<file path="src/rtl/ram_arb_pkg.sv">
// ram_arb_pkg: shared types for the two-requester RAM arbiter.
// State encoding and default bus widths / timeout.
package ram_arb_pkg;

  localparam int ARB_ADDR_W  = 32;
  localparam int ARB_DATA_W  = 64;
  localparam int ARB_TIMEOUT = 16;

  typedef enum logic [1:0] {
    ST_IDLE    = 2'd0,
    ST_BUSY    = 2'd1,
    ST_RELEASE = 2'd2
  } arb_state_e;

endpackage

</file>
<file path="src/rtl/arb_timeout_counter.sv">
// arb_timeout_counter: counts BUSY cycles of one RAM transaction.
// Ports: clk, rst (async low), clear, enable, limit -> expired.
module arb_timeout_counter
  import ram_arb_pkg::*;
#(
  parameter  int TIMEOUT = ARB_TIMEOUT,
  localparam int CW      = $clog2(TIMEOUT)
) (
  input  logic          clk,
  input  logic          rst,
  input  logic          clear,
  input  logic          enable,
  input  logic [CW-1:0] limit,
  output logic          expired
);

  logic [CW-1:0] cnt_q, cnt_d;

  always_comb begin
    cnt_d = cnt_q;
    if (clear)       cnt_d = '0;
    else if (enable) cnt_d = cnt_q + 1'b1;
  end

  always_ff @(posedge clk or negedge rst) begin
    if (!rst) cnt_q <= '0;
    else      cnt_q <= cnt_d;
  end

  assign expired = (cnt_q == limit);

endmodule

</file>
<file path="src/rtl/ram_arbiter.sv">
// ram_arbiter: round-robin share of one RAM port by two requesters,
// one transaction in flight, per-transaction timeout with err pulse.
module ram_arbiter
  import ram_arb_pkg::*;
#(
  parameter int ADDR_W  = ARB_ADDR_W,
  parameter int DATA_W  = ARB_DATA_W,
  parameter int TIMEOUT = ARB_TIMEOUT
) (
  input  logic              clk,
  input  logic              rst,
  input  logic              req0,
  input  logic [ADDR_W-1:0] addr0,
  input  logic              req1,
  input  logic [ADDR_W-1:0] addr1,
  output logic [DATA_W-1:0] rdata,
  output logic              ready0,
  output logic              ready1,
  output logic              err0,
  output logic              err1,
  output logic              busy,
  output logic              owner,
  output logic              ram_req,
  output logic [ADDR_W-1:0] ram_address,
  input  logic              ram_ready,
  input  logic [DATA_W-1:0] ram_in
);

  localparam int CW = $clog2(TIMEOUT);
  localparam logic [CW-1:0] LIMIT = CW'(TIMEOUT - 1);

  arb_state_e        state_q;
  logic              last_q;
  logic              owner_q;
  logic              req_q;
  logic [ADDR_W-1:0] addr_q;
  logic [DATA_W-1:0] rdata_q;
  logic [1:0]        rdy_q;
  logic [1:0]        err_q;

  logic gnt;
  logic grant;
  logic in_busy;
  logic expired;

  // Tie goes to whoever was not served last.
  assign gnt     = (req0 & req1) ? ~last_q : req1;
  assign grant   = (state_q == ST_IDLE) & (req0 | req1);
  assign in_busy = (state_q == ST_BUSY);

  arb_timeout_counter #(
    .TIMEOUT (TIMEOUT)
  ) u_timeout (
    .clk     (clk),
    .rst     (rst),
    .clear   (grant),
    .enable  (in_busy),
    .limit   (LIMIT),
    .expired (expired)
  );

  always_ff @(posedge clk or negedge rst) begin
    if (!rst) begin
      state_q <= ST_IDLE;
      last_q  <= 1'b1;
      owner_q <= 1'b0;
      req_q   <= 1'b0;
      addr_q  <= '0;
      rdata_q <= '0;
      rdy_q   <= '0;
      err_q   <= '0;
    end else begin
      rdy_q <= '0;
      err_q <= '0;
      unique case (state_q)
        ST_IDLE: begin
          if (grant) begin
            addr_q  <= gnt ? addr1 : addr0;
            owner_q <= gnt;
            req_q   <= 1'b1;
            state_q <= ST_BUSY;
          end
        end
        ST_BUSY: begin
          // Data arriving on the last allowed cycle beats the timeout.
          if (ram_ready | expired) begin
            rdata_q        <= ram_ready ? ram_in : '0;
            rdy_q[owner_q] <= 1'b1;
            err_q[owner_q] <= ~ram_ready;
            last_q         <= owner_q;
            req_q          <= 1'b0;
            state_q        <= ST_RELEASE;
          end
        end
        ST_RELEASE: state_q <= ST_IDLE;
        default:    state_q <= ST_IDLE;
      endcase
    end
  end

  assign rdata       = rdata_q;
  assign ready0      = rdy_q[0];
  assign ready1      = rdy_q[1];
  assign err0        = err_q[0];
  assign err1        = err_q[1];
  assign busy        = (state_q != ST_IDLE);
  assign owner       = owner_q;
  assign ram_req     = req_q;
  assign ram_address = addr_q;

endmodule

</file>
<file path="config.mk">
export PLATFORM = asap7
export DESIGN_NAME = ram_arbiter
export DESIGN_NICKNAME = d
export VERILOG_FILES = /design/src/rtl/ram_arb_pkg.sv /design/src/rtl/arb_timeout_counter.sv /design/src/rtl/ram_arbiter.sv
export SDC_FILE = /design/constraint.sdc
export NUM_CORES = 1
export LEC_CHECK = 0
export BUFFER_PORTS_ARGS = -buffer_cell BUFx4_ASAP7_75t_R
export CAP_MARGIN = 20
export CORE_MARGIN = 1
export CORE_UTILIZATION = 49
export CORNER = BC
export CTS_CLUSTER_SIZE = 20
export DETAILED_ROUTE_END_ITERATION = 12
export GPL_TIMING_DRIVEN = 0
export PLACE_DENSITY = 0.81
export SLEW_MARGIN = 30
export SYNTH_ARGS = -nofsm -noshare
export SYNTH_HDL_FRONTEND = slang
export SYNTH_SLANG_ARGS = --single-unit
</file>
<file path="constraint.sdc">
# times in ps, capacitances in fF
create_clock -name clk -period 211 [get_ports clk]
set_input_delay 42.2 -clock clk [delete_from_list [all_inputs] [get_ports clk]]
set_output_delay 42.2 -clock clk [all_outputs]
set_load 0.5 [all_outputs]
</file>
==> metrics.yaml, run 1 <==
status:
  outcome: "finished clean"
timing:
  fin_hold_ws_ps: 9.864
  setup_tns_ps: 0
  fin_crit_ps: 187.0
  max-slew-margin-rel: 0.3191
  finalMaxSlewViolations: 0
  rsz0062_at_grt: "no"
  hold_viol: 0
  max_freq_ghz: 5.346
  fin_crit_sh: 0.8865
  worst_slew_pin_slew_ps: 217.9
  finalSetupViolations: 0
  finalClockSkew_ps: 3.077
global_routing:
  grt_pass1_wl_um: 2782
  grt_max_degree: 110
  overflow: 0
  top_usage_layer: "M2"
  use_m4: 0.03881
  m3_usage: 0.2199
  grt_pass1_vias: 5686
  gr-usage-all-layers: 0.1114
  gr-usage-m2: 0.2263
final_layout:
  syn_to_final_growth_pct: 47.34
  drive_above_1_share: 0.4509
  nNetsFinal: 933
  antenna_cells: 0
  n_fill_cell: 751
drt:
  drc: 0
  first_pass_iters: 4
  wire_per_inst_um: 1.984
  ant_nets: 0
  num_vias: 5801
  drt_wl_total_um: 1772
  via_per_inst: 6.496
  drtIter0Drc: 188
critical_path:
  crit_chain: "INVx1 -> AND2x2 -> BUFx2 -> BUFx2 -> AO32x1"
  arrival_ps: 223
  critPathBufInv: 3
  critical-path-top-delay-family: "buffers and inverters"
  critPathMaxStageDelay_ps: 54
  cpMaxStageDelayCell: "DFFASRHQNx1"
  crit_top_cell: "BUFx2"
  startpoint_type: "register"
  crit_fanout: 10
  crit_path_end_kind: "register"
  cp.required_ps: 247
  path_class: "reg -> reg"
yosys:
  seq_area_frac_synth: 0.5894
  yosys-top-cells-area: "DFFASRHQNx1, AO32x1, INVx1, OA22x2, AND2x2"
  yosys.area.top_type: "DFFASRHQNx1"
  synthArstFlopShare: 1.000
  ys_ff_latch: 109
  netlist_instances: 446
  synth_common_cells: "DFFASRHQNx1, INVx1, AO32x1"
  ys.flop_type: "DFFASRHQNx1"
  synth_area_um2: 70.10
  synth_warnings: 1
  synth_top_area_frac: 0.5894
  syn_avg_cell_area_um2: 0.1572
  synthDistinctLibCells: 25
cts:
  clock_sinks: 109
  post-cts-setup-buffers: 0
  clock_latency_ps: 49
  postCtsHoldBufs: 0
  htree_levels: 3
  cts.repair.resized: 0
  root_buffer: "BUFx4"
  clkTransAtPathRegs_ps: 23
  cts_tree: "done"
  cts_buffer_depth: 2
  cts_made_buffers: 9
hold_path:
  hp-class: "in -> reg"
placed_design:
  io_buffers: 235
  hpwlAfterDp_um: 1391
  gp_congestion: 0.5874
die:
  core_area_um2: 141.8
  placement_rows: 44
  die_x_um: 13.96
  start_util: 0.4944
  dieHeight_um: 13.96
  ioPinCount: 236
  dieArea_um2: 194.9
power:
  pwr_density_cell_nw_per_um2: 37270
  ir_worst_vdd_mv: 8.703
  p_leak_nw: 47.63
flow_run:
  cap_violations: 0
==> layer usage <==
layer  wire [um]  vias to the layer above  part of all wire
M7             0                        -                 0
M6             0                        0                 0
M5           170                        0             0.096
M4           196                      169              0.11
M3           844                      455              0.48
M2           562                     3069              0.32
M1             -                     2108                 -
==> report_power, final <==
part,switching (mW),internal [mW]
clock,0.247,0.210
sequential,0.134,1.31
combinational,0.773,1.18
==> per-stage QoR <==
step / area, um2 / utilization / worst slack, ps / std cells / total power, mW
final: 103.3 / 0.7285 / 23.96 / 893 / 3.849
after global routing: 103.3 / 0.7285 / 18.47 / 893 / 3.984
after CTS: 103.3 / 0.7285 / 22.50 / 893 / 3.865
after detailed placement: 101.4 / 0.7150 / 29.20 / 877 / 3.425
after global placement: 101.4 / 0.7150 / 31.26 / 877 / 3.387
after floorplan: 74.82 / - / 45.43 / 554 / 2.535
==> cell usage in the layout (no fill, tap or decap), drive strengths merged <==
cell / count
AO21: 37
OR2: 1
OA22: 32
AND2: 36
AOI211: 1
NAND2: 2
NOR2: 4
INV: 111
OR4: 1
AO32: 64
OA21: 4
DFFASRHQN: 109
OAI21: 3
AND3: 2
BUF: 284
OA211: 1
TIEHI: 109
OR3: 1
AOI21: 2
AO211: 1
==> flip-flops by register name, summed over array words and instances (netlist names) <==
register         count
rdy_q                2
last_q               1
ram_address         32
owner                1
state_q              2
err_q                2
ram_req              1
rdata               64
u_timeout.cnt_q      4
==> path summary, 6_finish.rpt <==
path / endpoint / depth (start not counted) / from / slack [ps]
max: rdata[51] / 5 / state_q[0] / 24
min: rdata[48] / 2 / ram_in[48] / 10
max reg2reg: rdata[51] / 5 / state_q[0] / 24
min reg2reg: last_q / 1 / last_q / 46
max in group asynchronous: last_q / 1 / rst / 96
min in group asynchronous: rdata[13] / 1 / rst / 24
==> final cells by class <==
class                           count  area, um2  area share
Multi-Input combinational cell    192      21.08      0.2041
Buffer                             35      2.887     0.02795
Clock inverter                      2     0.1604    0.001553
Clock buffer                       14      1.750     0.01694
Sequential cell                   109      41.32      0.4001
Timing Repair Buffer              235      23.98      0.2322
Inverter                          109      4.768     0.04616
Tap cell                           88      2.566     0.02484
Tie cell                          109      4.768     0.04616
==> logic make-up after synthesis <==
group | synth area share
other | 0.0006240
and+or+nand+nor | 0.05969
DFF | 0.5894
buffers and inverters | 0.1092
AOI/OAI and AO/OA | 0.2411
(Power assumes the default switching activity.)
==> run 2: changes to the inputs <==
--- a/config.mk
+++ b/config.mk
@@ -8,12 +8,11 @@
 export BUFFER_PORTS_ARGS = -buffer_cell BUFx4_ASAP7_75t_R
 export CAP_MARGIN = 20
 export CORE_MARGIN = 1
-export CORE_UTILIZATION = 49
+export CORE_UTILIZATION = 35
 export CORNER = BC
 export CTS_CLUSTER_SIZE = 20
 export DETAILED_ROUTE_END_ITERATION = 12
 export GPL_TIMING_DRIVEN = 0
-export PLACE_DENSITY = 0.81
 export SLEW_MARGIN = 30
 export SYNTH_ARGS = -nofsm -noshare
 export SYNTH_HDL_FRONTEND = slang
==> run 2 against run 1 <==
- fmax is 0.14% lower
- sequential power is essentially flat
- critical path depth is 2 lower
- total power rose by 0.82%
- sequential cell count unchanged
- worst setup slack got worse by 0.26 ps
- cell count increased by 1.8%
- global-route usage shrank 2.5 points
- critical endpoint is now busy
- largest cell class unchanged
- largest power group unchanged
==> metrics.yaml, run 2 (synthesized netlist as in run 1, its figures left out) <==
timing:
  finalSetupViolations: 0
  fin_crit_sh: 0.8877
  finalClockSkew_ps: 3.193
  max_freq_ghz: 5.339
  setup_tns_ps: 0
  max-slew-margin-rel: 0.3468
  worst_slack_ps: 23.69
  finalMaxSlewViolations: 0
  hold_viol: 0
  fin_crit_ps: 187.3
  rsz0062_at_grt: "no"
  worst_slew_pin_slew_ps: 209.0
die:
  dieHeight_um: 16.15
  ioPinCount: 236
  dieArea_um2: 260.9
  die_x_um: 16.15
  core_area_um2: 197.9
  start_util: 0.3543
  placement_rows: 52
drt:
  wire_per_inst_um: 2.023
  drt_wl_total_um: 1839
  ant_nets: 0
  num_vias: 5706
  first_pass_iters: 4
  via_per_inst: 6.277
  drtIter0Drc: 127
  drc: 0
critical_path:
  critPathMaxStageDelay_ps: 42
  crit_cells: 3
  cpMaxStageDelayCell: "DFFASRHQNx1"
  critical-path-top-delay-family: "flip-flops"
  rr_endpoint: "rdata[53]"
  critPathBufInv: 2
  r2r_slack_ps: 24
  rr_startpoint: "state_q[0]"
  ff2ff_path_depth: 5
  cp.required_ps: 169
  crit_chain: "BUFx3 -> NAND2x1 -> BUFx4"
  startpoint: "state_q[1]"
  crit_end: "busy"
  arrival_ps: 145
  crit_fanout: 8
  path_class: "reg -> out"
  startpoint_type: "register"
  crit_path_end_kind: "output pin"
final_layout:
  syn_to_final_growth_pct: 48.21
  n_fill_cell: 1075
  mostFrequentLayoutCell: "BUFx4"
  antenna_cells: 0
  nNetsFinal: 933
  drive_above_1_share: 0.4509
  layout_common_cells: "BUFx4, INVx1, DFFASRHQNx1, TIEHIx1, AO32x1"
  largest_reg_flops: 64
power:
  power_frac_clock: 0.126
  seqPwrFrac: 0.371
  p_sw_mw: 1.165
  combPwrFrac: 0.503
  pwr_density_cell_nw_per_um2: 37350
  ir_worst_vdd_mv: 7.233
  swShare: 0.3003
  p_leak_nw: 47.82
  p_int_mw: 2.715
cts:
  htree_levels: 3
  clock_latency_ps: 49
  root_buffer: "BUFx4"
  postCtsHoldBufs: 0
  clkTransAtPathRegs_ps: 24
  post-cts-setup-buffers: 0
  cts_buffer_depth: 2
  cts_made_buffers: 9
  cts.repair.resized: 0
  cts_tree: "done"
  clock_sinks: 109
global_routing:
  grt_pass1_vias: 5816
  gr-usage-all-layers: 0.08629
  grt_max_degree: 110
  grt_pass1_wl_um: 2896
  overflow: 0
hold_path:
  hp-class: "in -> reg"
  worstHoldPathCells: 2
placed_design:
  io_buffers: 235
  hpwlAfterDp_um: 1434
  gp_congestion: 0.5559
  pre_cts_slack_ps: 28.09
status:
  outcome: "finished clean"
flow_run:
  cap_violations: 0
[run 2: cell count changes in the layout (fill, tap and decap cells not counted)]
cell    previous run  this run
BUFx2             29        28
BUFx12             1         3
BUFx8              3         1
INVx5              0         1
[run 2: worst min path at each step]
stage / from / endpoint / slack (ps)
2_1_floorplan: rst / last_q / 16
3_3_place_gp: last_q / last_q / 45
3_5_place_dp: last_q / last_q / 45
4_1_cts: ram_in[27] / rdata[27] / 8
5_1_grt: ram_in[47] / rdata[47] / 6
6_report: ram_in[42] / rdata[42] / 9
[run 2: area by class of cell]
cell class	count	area (um2)	share of cell area
plain buffers	35	2.887	0.02779
multi-input cells	192	21.08	0.2029
inverters	109	4.768	0.04589
well taps	104	3.033	0.02919
clock buffers	13	1.793	0.01726
flip-flops and latches	109	41.32	0.3977
tie cells	109	4.768	0.04589
repair buffers	235	23.98	0.2308
clock inverters	3	0.2624	0.002526
[run 2: power groups by stage]
stage          Combinational, mW  Clock (mW)  Sequential (mW)
2_1_floorplan               1.08           0             1.45
3_3_place_gp                1.94           0             1.47
3_5_place_dp                1.96           0             1.47
4_1_cts                     1.97       0.499             1.44
5_1_grt                     2.05       0.521             1.46
6_report                    1.95       0.489             1.44
[run 2: through the flow]
stage	cell area, um2	hold slack, ps	util	power, mW	std cells
2_1_floorplan	74.82	16.41	-	2.535	554
3_3_place_gp	101.8	45.09	0.5147	3.408	893
3_5_place_dp	101.8	44.82	0.5147	3.433	893
4_1_cts	103.9	7.986	0.5251	3.911	909
5_1_grt	103.9	5.519	0.5251	4.027	909
6_report	103.9	8.777	0.5251	3.881	909
[run 2: metal layers]
| metal | GRT usage | routed length, um | share of wire |
|---|---|---|---|
| M7 | 0 | 0 | 0 |
| M6 | 0 | 0 | 0 |
| M5 | 0.05724 | 193 | 0.10 |
| M4 | 0.03048 | 187 | 0.10 |
| M3 | 0.1647 | 831 | 0.45 |
| M2 | 0.1757 | 627 | 0.34 |
[run 2: worst reg2reg max path, delay by kind of cell (launching register included)]
kind | cells | stage delay, ps
buf+inv | 3 | 76
flops | 1 | 54
simple gates | 1 | 23
compound gates | 1 | 21
==> run 3: changes to the inputs <==
--- a/config.mk
+++ b/config.mk
@@ -5,11 +5,13 @@
 export SDC_FILE = /design/constraint.sdc
 export NUM_CORES = 1
 export LEC_CHECK = 0
+export ABC_AREA = 1
 export BUFFER_PORTS_ARGS = -buffer_cell BUFx4_ASAP7_75t_R
 export CAP_MARGIN = 20
 export CORE_MARGIN = 1
 export CORE_UTILIZATION = 35
 export CORNER = BC
+export CTS_BUF_LIST = BUFx8_ASAP7_75t_R
 export CTS_CLUSTER_SIZE = 20
 export DETAILED_ROUTE_END_ITERATION = 12
 export GPL_TIMING_DRIVEN = 0
==> run 3 against run 2 <==
- sequential power up 8%
- synthesized cell count up 21%
- clock power down 3%
- sequential cell count unchanged
- first-iteration DRC count down 44%
- total power up 4.3%
- largest cell class unchanged
- core utilization down 1.4 points
- fmax down 1.3%
- hold slack better by 5.2 ps
- cell count up 11%
- count of clock-buffer cells in the layout down 4
==> metrics.yaml, run 3 <==
status:
  outcome: "finished clean"
yosys:
  synthDistinctLibCells: 18
  yosys.area.top_type: "DFFASRHQNx1"
  synthAdderAreaFrac: 0
  ys.flop_type: "DFFASRHQNx1"
  synth_xor_area_frac: 0
  netlist_instances: 540
  synth_comb_area_leader: "compound AO/OA/AOI/OAI gates"
  synth_common_cells: "OAI21x1, DFFASRHQNx1, INVx1"
  yosys-top-cells-area: "DFFASRHQNx1, OAI21x1, NAND2x1, INVx1, NOR2x1"
  syn_avg_cell_area_um2: 0.1452
  synthArstFlopShare: 1.000
  seq_area_frac_synth: 0.5271
  synth_area_um2: 78.40
  synth_top_area_frac: 0.5271
  yosysMostFrequentCell: "OAI21x1"
  synth_warnings: 1
  yosys.area_share.simple: 0.1711
  synth-compound-area-share: 0.2090
  ys_ff_latch: 109
final_layout:
  mostFrequentLayoutCell: "BUFx4"
  drive_above_1_share: 0.3208
  layout_common_cells: "BUFx4, OAI21x1, INVx1, DFFASRHQNx1, TIEHIx1"
  nNetsFinal: 1030
  n_fill_cell: 1165
  antenna_cells: 0
  syn_to_final_growth_pct: 44.22
  multi_input_area_um2: 29.80
  layoutNonFillerInstCount: 1011
  seqCellArea_um2: 41.32
  largest_reg_flops: 64
power:
  power_frac_clock: 0.118
  p_int_mw: 2.568
  p_leak_nw: 53.35
  seqPwrFrac: 0.382
  p_sw_mw: 1.480
  ir_worst_vdd_mv: 7.430
  swShare: 0.3656
  combPwrFrac: 0.500
  pwr_density_cell_nw_per_um2: 35810
global_routing:
  grt_max_degree: 110
  gr-usage-all-layers: 0.07904
  grt_pass1_vias: 5976
  grt_pass1_wl_um: 2904
  overflow: 0
cts:
  cts_tree: "done"
  cts_made_buffers: 9
  clkTransAtPathRegs_ps: 15
  cts_buffer_depth: 2
  cts.repair.resized: 0
  clock_latency_ps: 42
  clock_sinks: 109
  postCtsHoldBufs: 0
  root_buffer: "BUFx8"
  htree_levels: 3
  post-cts-setup-buffers: 0
timing:
  worst_slew_pin_slew_ps: 77.27
  worst_slack_ps: 21.27
  hold_viol: 0
  fin_crit_ps: 189.7
  rsz0062_at_grt: "no"
  fin_crit_sh: 0.8992
  finalClockSkew_ps: 2.524
  finalMaxSlewViolations: 0
  max-slew-margin-rel: 0.7585
  setup_tns_ps: 0
  max_freq_ghz: 5.271
  finalSetupViolations: 0
die:
  placement_rows: 55
  start_util: 0.3542
  dieArea_um2: 287.8
  core_area_um2: 221.3
  ioPinCount: 236
  die_x_um: 16.97
  dieHeight_um: 16.97
critical_path:
  path_class: "reg -> reg"
  crit_fanout: 10
  cp.required_ps: 238
  arrival_ps: 217
  rr_endpoint: "rdata[14]"
  rr_startpoint: "u_timeout.cnt_q[0]"
  crit_path_end_kind: "register"
  cpMaxStageDelayCell: "DFFASRHQNx1"
  crit_chain: "NOR2x2 -> AOI21x1 -> NOR2x1 -> BUFx4f -> BUFx3 -> OAI21x1"
  startpoint_type: "register"
  r2r_slack_ps: 21
  critPathMaxStageDelay_ps: 56
  ff2ff_path_depth: 6
drt:
  wl_m3_um: 853
  m2Wirelength_um: 648
  drt_wl_total_um: 1832
  drc: 0
  first_pass_iters: 4
  num_vias: 5760
  via_per_inst: 5.697
  wire_per_inst_um: 1.812
  drtIter0Drc: 71
  m4WireLength_um: 145
  ant_nets: 0
placed_design:
  placed_cells: 993
  hpwlAfterDp_um: 1479
  io_buffers: 235
  gp_congestion: 0.5528
  pre_cts_slack_ps: 25.19
flow_run:
  cap_violations: 0
hold_path:
  hp-class: "in -> async"
==> run 3: cell count changes after synthesis, sizes merged, moves of 2 or more <==
cell   before  now
AO21       37    5
NAND2       2  102
OAI21       3  133
BUF        35   26
AND4        0    2
OA22       32    0
OA21        4    2
AND2       36    3
AND3        2    0
NOR2        4   44
AO32       64    0
INV       109  111
==> run 3: critical path: cells and delay by family (launching register included) <==
kind            cells  cell delay, ps
simple gates        2              35
flops               1              56
buf+inv             2              48
compound gates      2              30
==> run 3: cell type report <==
type                       count  share of cell area
clock buffer                   9             0.01393
sequential                   109              0.3654
timing repair buffer         238              0.2184
buffer                        26             0.02076
multi-input combinational    293              0.2636
tie                          109             0.04217
inverter                     111             0.04320
clock inverter                 6            0.004126
tap                          110             0.02837
==> run 3: logic make-up after synthesis <==
family | Yosys count
AOI/OAI and AO/OA | 142
buffers and inverters | 137
DFF | 109
other | 1
and+or+nand+nor | 151
==> run 3: worst max-delay path by stage <==
stage,from,endpoint,cells past startpoint
after floorplan,u_timeout.cnt_q[0],rdata[10],6
after CTS,u_timeout.cnt_q[0],rdata[14],6
after detailed placement,u_timeout.cnt_q[0],rdata[13],6
after global routing,u_timeout.cnt_q[0],rdata[9],6
final,u_timeout.cnt_q[0],rdata[14],6
after global placement,u_timeout.cnt_q[0],rdata[10],6
==> run 3: layer usage <==
layer  vias to the layer above  track usage  share of wire
M6                           0            0              0
M7                           -            0              0
M5                           0      0.04872           0.10
M2                        3011       0.1684           0.35
M1                        2235            -              -
M4                         174      0.02544          0.079
M3                         340       0.1497           0.47
==> run 3: power by group through the flow <==
| stage | clock, mW | sequential [mW] | combinational, mW |
|---|---|---|---|
| finish | 0.476 | 1.55 | 2.03 |
| global route | 0.514 | 1.57 | 2.14 |
| CTS | 0.489 | 1.55 | 2.05 |
| detailed placement | 0 | 1.57 | 2.05 |
| global placement | 0 | 1.57 | 2.03 |
| floorplan | 0 | 1.54 | 1.16 |
==> run 3: metrics by stage <==
step,util,cell area (um2),total power [mW],hold slack [ps]
2_1_floorplan,-,83.12,2.701,16.41
3_3_place_gp,0.4984,110.3,3.600,37.81
3_5_place_dp,0.4984,110.3,3.620,38.06
4_1_cts,0.5076,112.4,4.095,14.83
5_1_grt,0.5109,113.1,4.228,11.33
6_report,0.5109,113.1,4.048,13.93
